===== src/rtl/bcd_rezultat.sv =====
`default_nettype none
// ============================================================================
// Module      : bcd_rezultat
// Description : Converts the finished result of an N-bit restoring divider
//               (quotient, remainder) into two 3-digit BCD words using a
//               sequential double-dabble engine. Each bit takes one ADJUST
//               cycle and one SHIFT cycle, so a conversion takes 2*(N+1)
//               clock edges after the capture edge.
// Revision    : 1.0 - initial release
//
// Parameters
//   N          : divider operand width (2..8)
//
// Ports
//   clk        : in   clock, rising edge
//   reset      : in   asynchronous active-low reset
//   ready_in   : in   divider ready flag; the rising edge starts a conversion
//   quotient   : in   [N-1:0] divider quotient, sampled on capture only
//   remainder  : in   [N:0]   divider remainder, sampled on capture only
//   bcd_q      : out  [11:0]  quotient as hundreds/tens/units BCD digits
//   bcd_r      : out  [11:0]  remainder as hundreds/tens/units BCD digits
//   valid      : out  high while bcd_q/bcd_r hold a completed conversion
//   busy       : out  high while a conversion is in progress
//
// Build option
//   LEADING_ZERO_BLANK_EN : when defined, leading zero digits (hundreds, then
//                           tens if hundreds is blank) are shown as 4'hF.
//                           The units digit is never blanked.
// ============================================================================
module bcd_rezultat #(
    parameter int N = 4
) (
    input  logic         clk,
    input  logic         reset,
    input  logic         ready_in,
    input  logic [N-1:0] quotient,
    input  logic [N:0]   remainder,
    output logic [11:0]  bcd_q,
    output logic [11:0]  bcd_r,
    output logic         valid,
    output logic         busy
);

    localparam int CW = $clog2(N + 2);

    typedef enum logic [1:0] {
        S_IDLE   = 2'd0,
        S_ADJUST = 2'd1,
        S_SHIFT  = 2'd2,
        S_DONE   = 2'd3
    } state_t;

    state_t         state_q, state_d;
    logic           ready_q;                 // ready_in delayed by one cycle
    logic [N:0]     binq_q, binq_d;          // quotient binary shift register
    logic [N:0]     binr_q, binr_d;          // remainder binary shift register
    logic [11:0]    scrq_q, scrq_d;          // quotient BCD scratch
    logic [11:0]    scrr_q, scrr_d;          // remainder BCD scratch
    logic [CW-1:0]  cnt_q, cnt_d;            // bits still to shift
    logic [11:0]    resq_q, resq_d;
    logic [11:0]    resr_q, resr_d;

    logic           capture;
    logic [11:0]    shq, shr;

    // Double-dabble correction: each digit is adjusted on its own, a digit
    // >= 5 can reach at most 12, so no carry into the next digit is needed.
    function automatic logic [11:0] adjust3(input logic [11:0] v);
        logic [11:0] r;
        for (int i = 0; i < 3; i++) begin
            r[i*4 +: 4] = (v[i*4 +: 4] >= 4'd5) ? v[i*4 +: 4] + 4'd3
                                                 : v[i*4 +: 4];
        end
        return r;
    endfunction

    function automatic logic [11:0] fmt(input logic [11:0] v);
        logic [11:0] r;
        r = v;
`ifdef LEADING_ZERO_BLANK_EN
        if (v[11:8] == 4'd0) begin
            r[11:8] = 4'hF;
            if (v[7:4] == 4'd0) begin
                r[7:4] = 4'hF;
            end
        end
`endif
        return r;
    endfunction

    assign capture = ready_in & ~ready_q;

    // Scratch after this cycle's shift; used both for the register update and
    // for loading the outputs on the final shift.
    assign shq = {scrq_q[10:0], binq_q[N]};
    assign shr = {scrr_q[10:0], binr_q[N]};

    always_ff @(posedge clk or negedge reset) begin
        if (!reset) begin
            state_q <= S_IDLE;
            ready_q <= 1'b0;
            binq_q  <= '0;
            binr_q  <= '0;
            scrq_q  <= '0;
            scrr_q  <= '0;
            cnt_q   <= '0;
            resq_q  <= 12'h000;
            resr_q  <= 12'h000;
        end else begin
            state_q <= state_d;
            ready_q <= ready_in;
            binq_q  <= binq_d;
            binr_q  <= binr_d;
            scrq_q  <= scrq_d;
            scrr_q  <= scrr_d;
            cnt_q   <= cnt_d;
            resq_q  <= resq_d;
            resr_q  <= resr_d;
        end
    end

    always_comb begin
        state_d = state_q;
        binq_d  = binq_q;
        binr_d  = binr_q;
        scrq_d  = scrq_q;
        scrr_d  = scrr_q;
        cnt_d   = cnt_q;
        resq_d  = resq_q;
        resr_d  = resr_q;

        case (state_q)
            S_IDLE, S_DONE: begin
                if (capture) begin
                    binq_d  = {1'b0, quotient};
                    binr_d  = remainder;
                    scrq_d  = '0;
                    scrr_d  = '0;
                    cnt_d   = CW'(N + 1);
                    state_d = S_ADJUST;
                end
            end
            S_ADJUST: begin
                scrq_d  = adjust3(scrq_q);
                scrr_d  = adjust3(scrr_q);
                state_d = S_SHIFT;
            end
            S_SHIFT: begin
                scrq_d = shq;
                scrr_d = shr;
                binq_d = {binq_q[N-1:0], 1'b0};
                binr_d = {binr_q[N-1:0], 1'b0};
                cnt_d  = cnt_q - CW'(1);
                if (cnt_q == CW'(1)) begin
                    resq_d  = fmt(shq);
                    resr_d  = fmt(shr);
                    state_d = S_DONE;
                end else begin
                    state_d = S_ADJUST;
                end
            end
            default: state_d = S_IDLE;
        endcase
    end

    assign bcd_q = resq_q;
    assign bcd_r = resr_q;
    assign valid = (state_q == S_DONE);
    assign busy  = (state_q == S_ADJUST) || (state_q == S_SHIFT);

endmodule
`default_nettype wire


===== config.mk =====
export PLATFORM = ihp-sg13g2
export DESIGN_NAME = bcd_rezultat
export DESIGN_NICKNAME = d
export VERILOG_FILES = /design/src/rtl/bcd_rezultat.sv
export SDC_FILE = /design/constraint.sdc
export NUM_CORES = 1
export LEC_CHECK = 0
export BUFFER_PORTS_ARGS = -buffer_cell sg13g2_buf_2
export CAP_MARGIN = 20
export CORE_AREA = 24 24 110 155
export CTS_CLUSTER_DIAMETER = 200
export DETAILED_ROUTE_END_ITERATION = 8
export DIE_AREA = 0 0 134 179
export PLACE_DENSITY = 0.74
export SETUP_SLACK_MARGIN = 0.3
export SYNTH_ARGS = -nofsm -noshare
export SYNTH_HDL_FRONTEND = slang
export SYNTH_SLANG_ARGS = --single-unit

===== constraint.sdc =====
create_clock -name clk -period 1.7 [get_ports clk]
set_input_delay 0.17 -clock clk [delete_from_list [all_inputs] [get_ports clk]]
set_output_delay 0.17 -clock clk [all_outputs]
set_load 0.01 [all_outputs]

## Word-level counts from Yosys, hierarchy flattened

Cells that the tools add are included.

- Memories kept: 0
- Bits in writable memories: 0
- Input port bits: 12
- Bits in latches: 0
- Register bits after elaboration: 64
- Output and inout port bits: 26
- ROM bits: 0
- Logic and storage cells: 69

- Mux-type cells: 18
- Bitwise logic cells: 2
- Magnitude comparators: 6
- Multipliers: 0
- Eq/ne operators: 11
- Shift-type cells: 0
- $add $sub $neg: 7
- Divide/modulo/power cells: 0
- Reductions and logical operators: 12

Operators with widths:

| operator | count |
|---|---|
| $pmux 12 s3 | 2 |
| $add 4x2->4 const B | 6 |
| $ge 4x3->1 const B | 6 |
| $mux 4 | 6 |
| $pmux 5 s2 | 2 |
| $reduce_and 2->1 | 8 |
| $ne 2x2->1 const B | 7 |
| $mux 12 | 1 |
| $mux 5 | 2 |
| $pmux 2 s3 | 1 |
| $pmux 3 s2 | 1 |
| $eq 2x2->1 const B | 2 |
| $mux 2 | 2 |
| $eq 3x1->1 const B | 1 |
| $mux 3 | 1 |
| $sub 3x1->3 const B | 1 |
| $eq 2x1->1 const B | 1 |
| $logic_not 2->1 | 1 |
| $reduce_bool 2->1 | 1 |
| $reduce_or 2->1 | 1 |
| $and 1x1->1 | 1 |
| $logic_or 1x1->1 | 1 |
| $not 1->1 | 1 |

## Depth between registers and ports, before layout

Gate-level depths: netlist (run 1).

- Word-level depth: 4
- Mapped depth: 6

## Least setup slack after synthesis (run 1)

No wires, ideal clock.

- Path kind: reg-to-reg
- Start: reg state_q[0]
- End: reg resr_q[8] (netlist: bcd_r[8])
- Cell stages (with the launch flop): 7
- Clock period less this slack: 1206 ps
- Data required time: 1578 ps
- Path buffers: 3
- Setup time: 122 ps
- Setup slack: 494 ps
- Data arrival time: 1084 ps
- Cells stage by stage: dfrbpq_1 buf_8 nand2b_1 buf_4 nor4_2 buf_8 mux2_1

- Longest elaborated chain between the ends: 2

Ends and longest elaborated chain:

| what | RTL line | RTL |
|---|---|---|
| from (decl) | 53 | `state_t state_q, state_d;` |
| from (signal assigned) | 110 | `state_q <= state_d;` |
| $eq 2x2->1 | 132 | `case (state_q)` |
| $reduce_and 2->1 (no line) | -- |  |
| to (signal assigned) | 118 | `resr_q <= resr_d;` |
| to (decl) | 61 | `logic [11:0] resr_q, resr_d;` |

No other way between the ends.
A chain may end at the register's enable or synchronous reset.

## Worst setup path after layout (run 1)

- Start: in ready_in
- End: reg binr_q[1]

- Longest elaborated chain between the ends: 3

Ends and longest elaborated chain:

| what | RTL line | RTL |
|---|---|---|
| from (decl) | 35 | `input logic ready_in,` |
| $and 1x1->1 | 91 | `assign capture = ready_in & ~ready_q;` |
| $ne 2x2->1 (no line) | -- |  |
| $reduce_and 2->1 (no line) | -- |  |
| to (signal assigned) | 113 | `binr_q <= binr_d;` |
| to (decl) | 56 | `logic [N:0] binr_q, binr_d;` |

No other way between the ends.

==> key figures, run 1 <==
Outcome
  – Outcome: finished with violations
  – Failing checks: max-fanout violations

Floorplan
  – I/O Pins: 38
  – Core Area: 11000 sq um
  – Die Area: 24000 sq um
  – Initial Utilization: 52.7%
  – DIE WIDTH: 134 um
  – Die Ht: 179 um
  – FP Rows: 34
  – # Taps: 0

Placement
  – DP Worst Slack: 0.427 ns
  – I/O Buffers: 37
  – GP Congestion: 0.474
  – Post-DP HPWL: 7.61 mm
  – Placed Area: 6220 sq um

Clock network
  – CTS buffer count: 17
  – CTS tree: built
  – CTS Buffer Depth: 2
  – Num Clock Sinks: 64
  – Post-CTS Repair Setup Buffers: 0
  – CTS clk-pin slew, worst paths: 0.03 ns
  – Skew-Pair Late Insertion Delay: 0.32 ns
  – Root Driver: buf_4
  – CTS H-tree depth: 4
  – Post-CTS sizing: 0

GRT
  – Initial antenna violation count: 0
  – Total grt overflow: 0
  – Number of global-route vias before repair: 2585
  – Pin count of the biggest net entering global routing: 17
  – GRT Util Overall: 6.19%
  – Global-route wire length before repair: 16.4 mm

STA
  – Final setup fails: 0
  – Max Freq: 0.789 GHz
  – Final Max Slew Viols: 0
  – Total negative slack: 0 ns
  – Hold Fails Final Rpt: 0
  – RSZ-0062 raised after global routing: false
  – Fin crit period: 1.27 ns
  – Slew margin rel.: 88.8%
  – Worst hold slack: 0.0791 ns
  – Slew at the pin closest to its max-slew limit: 0.280 ns
  – Final period utilization: 74.6%
  – Max-fanout violation count: 1
  – Final setup margin: 0.432 ns
  – Final Skew: 0.00291 ns

Hold path
  – Hold depth: 3
  – Hold Crit Start: remainder[0]
  – Hold crit path type: input port to register
  – Hold EP: binr_q[0]

Worst setup path
  – Worst r2r dst: bcd_r[1]
  – R2r worst-path depth: 4
  – Reg2reg start: state_q[0]
  – WS Path Type: input port to register
  – CP max FO: 8
  – CP arrival: 1.47 ns
  – R2R setup slack: 0.44 ns
  – CP Launch Type: input port
  – CP Capture Type: register
  – Critical Path RT: 1.91 ns

Detailed routing
  – Top Metal Used: Metal4
  – Final WL: 10.0 mm
  – Metal4 wire len: 436 um
  – Post-route DRC: 0
  – Metal3 WL: 4.12 mm
  – Wl on Metal2: 5.45 mm
  – DR iter-0 viols: 115
  – DR vias/cell: 6.37
  – Vias: 2486
  – First-pass DRT Iterations: 4
  – DR WL/cell: 25.7 um
  – Final ANT Viol Nets: 0

Layout
  – Synth-to-Final Area Change: 13.8%
  – Area of the multi-input gates: 2340 sq um
  – Most frequent cells in the layout: dfrbpq_1 (64), o21ai_1 (44), mux2_1 (44), buf_2 (38), buf_1 (33)
  – Post-route design area: 6630 sq um
  – Most common cell after layout, fill and taps aside: dfrbpq_1
  – Layout fillers: 576
  – Share of post-route cells with drive strength above 1: 14.4%
  – N_diodes: 0
  – Layout net count: 404
  – Register area: 3140 sq um

Pwr
  – Leakage: 314 nW
  – Internal power: 4.47 mW
  – Reg power frac: 51.9%
  – Sw Ratio: 27.9%
  – Pwr per Cell Area: 936 nW/um^2
  – Peak VDD IR: 9840 uV
  – Clock share of power: 17.7%
  – Psw: 1.73 mW
  – Combinational power share: 30.4%

Synthesis
  – Post-synthesis cell count: 318
  – Top cells by area, synth: dfrbpq_1 (54%), mux2_1 (14%), o21ai_1 (6.9%)
  – Top-area cell type share of the netlist area: 53.9%
  – Synthesized net count: 330
  – FF+latch count, synth: 64
  – Synth warnings: 1
  – Share of the yosys chip area belonging to registers: 53.9%
  – Post-Syn Area per Cell: 18.3 sq um
  – Area leader, netlist: dfrbpq_1
  – Library cells used by synthesis: 22
  – Synthesized area: 5820 sq um
  – Ys flop type: dfrbpq_1

Flow run
  – Max-Cap Viols: 0
-- state kept, by name, indices dropped and copies added, names as in the netlist --
register / count
bcd_q: 12
bcd_r: 12
scrq_q: 12
scrr_q: 12
binq_q: 5
binr_q: 5
cnt_q: 3
state_q: 2
ready_q: 1
-- synth_stat cells, types with 7 or more instances --
library cell and instances:
a21o_1 7, a21oi_1 21, a221oi_1 7, a22oi_1 16, and2_1 9, buf_1 12, dfrbpq_1 64, inv_1 30
mux2_1 44, nand2_1 14, nor2_1 15, nor3_1 15, o21ai_1 44
-- cell type report --
class	instances	area share (%)
clock buffer	17	5.91
inverter	30	2.46
multi-input combinational	207	35.3
sequential	64	47.3
timing repair buffer	72	9.06
-- logic make-up (layout without fill, tap and decap cells) --
| group | count (synthesis) | count (layout) | synth area share (%) |
|---|---|---|---|
| mux | 44 | 44 | 13.7 |
| simple gates | 67 | 67 | 9.79 |
| xor+xnor | 1 | 1 | 0.249 |
| compound gates | 95 | 95 | 16.4 |
| buf+inv | 47 | 119 | 6.01 |
| flops | 64 | 64 | 53.9 |
-- through the flow --
stage | power (mW) | utilization (%) | cells
finish | 6.20 | 60.0 | 390
global route | 6.59 | 60.0 | 390
CTS | 6.25 | 60.0 | 390
detailed placement | 5.13 | 56.3 | 372
global placement | 5.08 | 56.3 | 372
floorplan | 4.54 | - | 318
-- per-layer routing --
layer   vias up  GRT usage [%]
Metal5        -              0
Metal4        0          0.157
Metal3       69           9.03
Metal2     1099           16.5
Metal1     1318              -
-- what timing repair did --
item,in CTS,in global routing
hold buffers,1,0
endpoints found under the setup margin,0,0
hold endpoints to repair,1,0
-- worst max-delay path, stage by stage --
cell	delay [ns]
dlygate4sd3_1	0.34
buf_2	0.07
nand2b_1	0.15
o21ai_1	0.24
nand2_1	0.12
buf_1	0.20
mux2_1	0.18
-- power by group through the flow --
stage	registers [mW]	logic [mW]	clock network (mW)
final	3.22	1.89	1.10
after global routing	3.29	2.11	1.19
after CTS	3.22	1.90	1.12
after detailed placement	3.24	1.89	0
after global placement	3.23	1.85	0
after floorplan	3.17	1.37	0
-- how the worst max path moves through the flow --
stage,start,end,slack (ns),cells past startpoint
final,ready_in,binr_q[1],0.43,7
after detailed placement,state_q[0],bcd_r[1],0.43,4
after CTS,state_q[1],busy,0.42,4
after global routing,state_q[1],busy,0.32,4
after floorplan,state_q[0],bcd_r[8],0.49,6
after global placement,state_q[0],bcd_r[1],0.43,4
(Power assumes the default switching activity.)
==> inputs of run 2 (changes only) <==
==> constraint.sdc (replaced) <==
create_clock -name clk -period 1.2 [get_ports clk]
set_input_delay 0.12 -clock clk [delete_from_list [all_inputs] [get_ports clk]]
set_output_delay 0.12 -clock clk [all_outputs]
set_load 0.01 [all_outputs]
==> key figures, run 2 (synthesis results as in run 1) <==
Pwr
  – Sw Ratio: 28.3% (was 27.9%)
  – Psw: 2.76 mW (was 1.73 mW)
  – Clock share of power: 16.0% (was 17.7%)
  – Pwr per Cell Area: 1320 nW/um^2 (was 936 nW/um^2)
  – Leakage: 291 nW (was 314 nW)
  – Combinational power share: 36.9% (was 30.4%)
  – Internal power: 7.00 mW (was 4.47 mW)
  – Peak VDD IR: 9920 uV (was 9840 uV)
  – Reg power frac: 47.2% (was 51.9%)
  – Final Power: 9.77 mW (was 6.20 mW)

STA
  – Final setup margin: 0.132 ns (was 0.432 ns)
  – Slew at the pin closest to its max-slew limit: 0.230 ns (was 0.280 ns)
  – Max Freq: 0.936 GHz
  – Total negative slack: 0 ns (unchanged)
  – Hold Fails Final Rpt: 0 (unchanged)
  – Slew margin rel.: 90.8% (was 88.8%)
  – Final period utilization: 89.0%
  – Final Max Slew Viols: 0 (unchanged)
  – Max-fanout violation count: 1 (unchanged)
  – Fin crit period: 1.07 ns
  – Final setup fails: 0 (unchanged)
  – RSZ-0062 raised after global routing: true (was false)
  – Final Skew: 0.00419 ns (was 0.00291 ns)

Worst setup path
  – Slowest CP cell: dfrbpq_2 (was dlygate4sd3_1)
  – CP arrival: 1.28 ns (was 1.47 ns)
  – Crit path buffers/inverters: 2 (was 3)
  – WS Path Type: register to register (was input port to register)
  – CP Launch Type: register (was input port)
  – CP max FO: 8 (unchanged)
  – CP Capture Type: register (unchanged)
  – Critical Path RT: 1.41 ns (was 1.91 ns)
  – Slowest stage delay, CP: 0.21 ns (was 0.34 ns)
  – CP Cell Sequence: nand2b_1, nor4_2, buf_8, buf_16, mux2_1 (was dlygate4sd3_1, buf_2, nand2b_1, o21ai_1, nand2_1, buf_1, mux2_1)
  – CP delay by family, top: simple AND/OR/NAND/NOR gates (was buffers and inverters)

Floorplan
  – I/O Pins: 38 (unchanged)
  – DIE WIDTH: 134 um (unchanged)
  – FP Rows: 34 (unchanged)
  – Die Area: 24000 sq um (unchanged)
  – Initial Utilization: 52.7% (unchanged)
  – # Taps: 0 (unchanged)
  – Die Ht: 179 um (unchanged)
  – Core Area: 11000 sq um (unchanged)

Flow run
  – Max-Cap Viols: 0 (unchanged)

Layout
  – Share of post-route cells with drive strength above 1: 27.4% (was 14.4%)
  – N_diodes: 0 (unchanged)
  – Most common cell after layout, fill and taps aside: dfrbpq_1 (unchanged)
  – Layout fillers: 500 (was 576)
  – Synth-to-Final Area Change: 27.1% (was 13.8%)
  – Post-route design area: 7400 sq um (was 6630 sq um)
  – Layout net count: 444 (was 404)
  – Post-route core utilization: 67.0% (was 60.0%)
  – Most frequent cells in the layout: dfrbpq_1 (62), buf_2 (55), o21ai_1 (44), mux2_1 (44), buf_1 (34) (was dfrbpq_1 (64), o21ai_1 (44), mux2_1 (44), buf_2 (38), buf_1 (33))

Detailed routing
  – Wl on Metal2: 6.40 mm (was 5.45 mm)
  – Metal3 WL: 4.22 mm (was 4.12 mm)
  – Vias: 2747 (was 2486)
  – DR vias/cell: 6.39 (was 6.37)
  – Final WL: 11.3 mm (was 10.0 mm)
  – First-pass DRT Iterations: 5 (was 4)
  – DR WL/cell: 26.4 um (was 25.7 um)
  – Post-route DRC: 0 (unchanged)
  – Metal4 wire len: 714 um (was 436 um)
  – Top Metal Used: Metal4 (unchanged)
  – DR iter-0 viols: 204 (was 115)
  – Final ANT Viol Nets: 0 (unchanged)

Clock network
  – CTS clk-pin slew, worst paths: 0.03 ns (about the same)
  – Num Clock Sinks: 64 (unchanged)
  – CTS buffer count: 17 (unchanged)
  – CTS H-tree depth: 4 (unchanged)
  – CTS tree: built (unchanged)
  – Skew-Pair Late Insertion Delay: 0.33 ns (was 0.32 ns)
  – Root Driver: buf_4 (unchanged)
  – CTS Buffer Depth: 2 (unchanged)

Outcome
  – Failing checks: max-fanout violations (unchanged)
  – Outcome: finished with violations (unchanged)

GRT
  – Pin count of the biggest net entering global routing: 17 (unchanged)
  – Number of global-route vias before repair: 2554 (was 2585)
  – Total grt overflow: 0 (unchanged)
  – Initial antenna violation count: 0 (unchanged)
  – Global-route wire length before repair: 17.2 mm (was 16.4 mm)
  – GRT Util Overall: 6.58% (was 6.19%)

Placement
  – I/O Buffers: 37 (unchanged)
  – DP Worst Slack: 0.0967 ns (was 0.427 ns)
  – GP Congestion: 0.488 (was 0.474)
  – Post-DP HPWL: 7.80 mm (was 7.61 mm)
  – Placed Area: 6320 sq um (was 6220 sq um)

Hold path
  – Hold crit path type: input port to register (unchanged)
-- run 2: cell types whose count changed in the layout (fill, tap and decap cells not counted), sizes merged --
cell,change
buf,+39
dlygate4sd3,+1
-- run 2: repair_timing --
action / CTS / global route
gates resized for setup: 39 / 37
pin swaps: 7 / 18
setup buffers: 23 / 7
hold endpoints to repair: 2 / 0
endpoints found under the setup margin: 62 / 64
hold buffers: 2 / 0
-- run 2: worst paths after layout --
path | startpoint | end | slack (ns) | cells past startpoint
setup / recovery | state_q[0] | bcd_q[0] | 0.13 | 5
hold reg to reg | bcd_r[6] | bcd_r[6] | 0.31 | 1
hold / removal | remainder[0] | binr_q[0] | 0.02 | 3
setup reg to reg | state_q[0] | bcd_q[0] | 0.13 | 5
min in group asynchronous | reset | binr_q[1] | 0.37 | 2
max in group asynchronous | reset | bcd_r[11] | 0.39 | 4
-- run 2: area by class of cell --
| type | instances | area (sq um) | area share [%] |
|---|---|---|---|
| clock buffers | 17 | 392 | 5.30 |
| flip-flops and latches | 64 | 3140 | 42.4 |
| multi-input cells | 207 | 2440 | 33.0 |
| inverters | 30 | 165 | 2.23 |
| repair buffers | 112 | 1260 | 17.1 |
-- run 2: power by group through the flow --
stage	clock (mW)	combinational, mW	sequential, mW
2_1_floorplan	0	1.97	4.48
3_3_place_gp	0	2.68	4.59
3_5_place_dp	0	2.75	4.62
4_1_cts	1.59	3.21	4.60
5_1_grt	1.69	3.91	4.70
6_report	1.56	3.60	4.61
-- run 2: layer usage --
metal / track usage [%] / vias to the layer above
Metal4: 0.294 / 0
Metal5: 0 / -
Metal1: - / 1405
Metal2: 19.0 / 1236
Metal3: 8.41 / 106
-- run 2: through the flow --
step	hold WS (ns)	std cells
floorplan	0.152	318
global route	0.00455	430
finish	0.0159	430
detailed placement	0.221	381
global placement	0.220	381
CTS	0.00974	423
-- run 2: worst min-delay path, cell delays in order --
cell and delay, ns:
buf_2 0.06, nor3_1 0.04, a221oi_1 0.06
==> inputs of run 3 (changes only) <==
--- a/config.mk
+++ b/config.mk
@@ -7,11 +7,13 @@
 export LEC_CHECK = 0
 export BUFFER_PORTS_ARGS = -buffer_cell sg13g2_buf_2
 export CAP_MARGIN = 20
-export CORE_AREA = 24 24 110 155
+export CELL_PAD_IN_SITES_DETAIL_PLACEMENT = 0
+export CELL_PAD_IN_SITES_GLOBAL_PLACEMENT = 1
+export CORE_AREA = 24 24 116 165
 export CTS_CLUSTER_DIAMETER = 200
 export DETAILED_ROUTE_END_ITERATION = 8
-export DIE_AREA = 0 0 134 179
-export PLACE_DENSITY = 0.74
+export DIE_AREA = 0 0 140 189
+export PLACE_DENSITY = 0.89
 export SETUP_SLACK_MARGIN = 0.3
 export SYNTH_ARGS = -nofsm -noshare
 export SYNTH_HDL_FRONTEND = slang
==> key figures, run 3 (synthesis results as in run 1) <==
Worst setup path
  – Cell mode on critical path: o21ai_1
  – Slowest stage delay, CP: 0.21 ns (about the same)
  – Critical Path RT: 1.40 ns (was 1.41 ns)
  – CP max FO: 6 (was 8)
  – CP Cell Sequence: buf_1, nand2b_1, buf_2, buf_8, buf_16, o21ai_1, a22oi_1, o21ai_1 (was nand2b_1, nor4_2, buf_8, buf_16, mux2_1)
  – Crit path buffers/inverters: 4 (was 2)
  – CP delay by family, top: buffers and inverters (was simple AND/OR/NAND/NOR gates)
  – CP arrival: 1.28 ns (about the same)
  – WS Path Type: register to register (unchanged)
  – Slowest CP cell: dfrbpq_2 (unchanged)
  – CP Capture Type: register (unchanged)
  – CP Launch Type: register (unchanged)

Pwr
  – Final Power: 10.5 mW (was 9.77 mW)
  – Pwr per Cell Area: 1350 nW/um^2 (was 1320 nW/um^2)
  – Leakage: 366 nW (was 291 nW)
  – Peak VDD IR: 10700 uV (was 9920 uV)

STA
  – Final setup fails: 0 (unchanged)
  – Slew margin rel.: 91.1% (was 90.8%)
  – Fin crit period: 1.09 ns (was 1.07 ns)
  – Max-fanout violation count: 1 (unchanged)
  – Hold Fails Final Rpt: 0 (unchanged)
  – Slew at the pin closest to its max-slew limit: 0.224 ns (was 0.230 ns)
  – RSZ-0062 raised after global routing: true (unchanged)
  – Final setup margin: 0.112 ns (was 0.132 ns)
  – Max Freq: 0.919 GHz (was 0.936 GHz)
  – Final Max Slew Viols: 0 (unchanged)
  – Final period utilization: 90.6% (was 89.0%)
  – Final Skew: 0.00429 ns (was 0.00419 ns)

Detailed routing
  – Final WL: 12.5 mm (was 11.3 mm)
  – Post-route DRC: 0 (unchanged)
  – DR WL/cell: 28.4 um (was 26.4 um)
  – Final ANT Viol Nets: 0 (unchanged)
  – Vias: 2849 (was 2747)
  – DR iter-0 viols: 277 (was 204)
  – DR vias/cell: 6.48 (was 6.39)
  – First-pass DRT Iterations: 4 (was 5)

GRT
  – Number of global-route vias before repair: 2759 (was 2554)
  – Pin count of the biggest net entering global routing: 17 (unchanged)
  – Initial antenna violation count: 0 (unchanged)
  – Global-route wire length before repair: 19.3 mm (was 17.2 mm)
  – Total grt overflow: 0 (unchanged)
  – GRT Util Overall: 6.56% (was 6.58%)

Floorplan
  – DIE WIDTH: 140 um (was 134 um)
  – # Taps: 0 (unchanged)
  – FP Rows: 36 (was 34)
  – Die Ht: 189 um (was 179 um)
  – Core Area: 12500 sq um (was 11000 sq um)
  – I/O Pins: 38 (unchanged)
  – Die Area: 26500 sq um (was 24000 sq um)
  – Initial Utilization: 46.7% (was 52.7%)

Placement
  – Placed insts: 381 (unchanged)
  – Placed Area: 6350 sq um (was 6320 sq um)
  – Post-DP HPWL: 8.12 mm (was 7.80 mm)
  – GP Congestion: 0.478 (was 0.488)
  – I/O Buffers: 37 (unchanged)
  – DP Worst Slack: 0.0923 ns (was 0.0967 ns)

Layout
  – Post-route core utilization: 62.5% (was 67.0%)
  – Synth-to-Final Area Change: 34.0% (was 27.1%)
  – Layout net count: 454 (was 444)
  – N_diodes: 0 (unchanged)
  – Most common cell after layout, fill and taps aside: dfrbpq_1 (unchanged)
  – Most frequent cells in the layout: dfrbpq_1 (62), buf_2 (56), o21ai_1 (44), mux2_1 (44), buf_8 (41) (was dfrbpq_1 (62), buf_2 (55), o21ai_1 (44), mux2_1 (44), buf_1 (34))
  – Non-Filler Instances: 440 (was 430)
  – Post-route design area: 7800 sq um (was 7400 sq um)
  – Share of post-route cells with drive strength above 1: 32.0% (was 27.4%)

Outcome
  – Outcome: finished with violations (unchanged)
  – Failing checks: max-fanout violations (unchanged)

Clock network
  – Num Clock Sinks: 64 (unchanged)
  – Root Driver: buf_4 (unchanged)
  – CTS tree: built (unchanged)
  – CTS Buffer Depth: 2 (unchanged)
  – Skew-Pair Late Insertion Delay: 0.33 ns (about the same)
  – CTS clk-pin slew, worst paths: 0.03 ns (about the same)
  – CTS H-tree depth: 4 (unchanged)
  – CTS buffer count: 17 (unchanged)

Flow run
  – Max-Cap Viols: 0 (unchanged)

Hold path
  – Hold crit path type: input port to register (unchanged)
-- run 3: worst reg2reg max path, stage by stage, from the launching register on --
cell and delay, ns:
dfrbpq_2 0.21, buf_1 0.08, nand2b_1 0.10, buf_2 0.11
buf_8 0.09, buf_16 0.07, o21ai_1 0.10, a22oi_1 0.12
o21ai_1 0.07
-- run 3: worst paths after layout --
| kind | to | depth (start not counted) | from | slack [ns] |
|---|---|---|---|---|
| worst max-delay path | scrr_q[5] | 8 | state_q[0] | 0.11 |
| worst min-delay path | binq_q[0] | 3 | quotient[0] | 0.02 |
| min in group asynchronous | binr_q[3] | 2 | reset | 0.37 |
| worst min register to register | bcd_q[3] | 1 | bcd_q[3] | 0.31 |
| max in group asynchronous | scrq_q[9] | 4 | reset | 0.45 |
| worst max register to register | scrr_q[5] | 8 | state_q[0] | 0.11 |
-- run 3: cell type report --
type,count,area (sq um)
Timing Repair Buffer,122,1600
Sequential cell,64,3140
Multi-Input combinational cell,207,2500
Inverter,30,165
Clock buffer,17,392
Fill cell,579,4670
-- run 3: power by group --
group | internal [mW] | total (mW) | switching (mW)
Combinational | 2.41 | 4.33 | 1.92
Clock | 1.00 | 1.56 | 0.556
Sequential | 4.08 | 4.64 | 0.561
Total | 7.49 | 10.5 | 3.04
-- run 3: routing by layer --
| metal | wire length, um | up-vias | track usage [%] | share of wire, % |
|---|---|---|---|---|
| Metal3 | 4490 | 115 | 8.40 | 36 |
| Metal5 | 11 | - | 0 | 0.088 |
| Metal2 | 7310 | 1314 | 18.8 | 59 |
| Metal1 | - | 1418 | - | - |
| Metal4 | 677 | 2 | 0.224 | 5.4 |
-- run 3: stage by stage --
stage,setup TNS [ns],hold slack (ns)
after floorplan,-0.0930,0.152
after global routing,0,0.0222
after detailed placement,0,0.221
after CTS,0,0.00132
final,0,0.0196
after global placement,0,0.220
-- run 3: repair_timing --
| item | 4_1_cts | 5_1_grt |
|---|---|---|
| setup buffers | 30 | 9 |
| setup endpoints to repair | 64 | 64 |
| hold endpoints to repair | 2 | 3 |
| gates resized for setup | 82 | 23 |
| hold buffers | 2 | 1 |
| pin swaps | 29 | 19 |
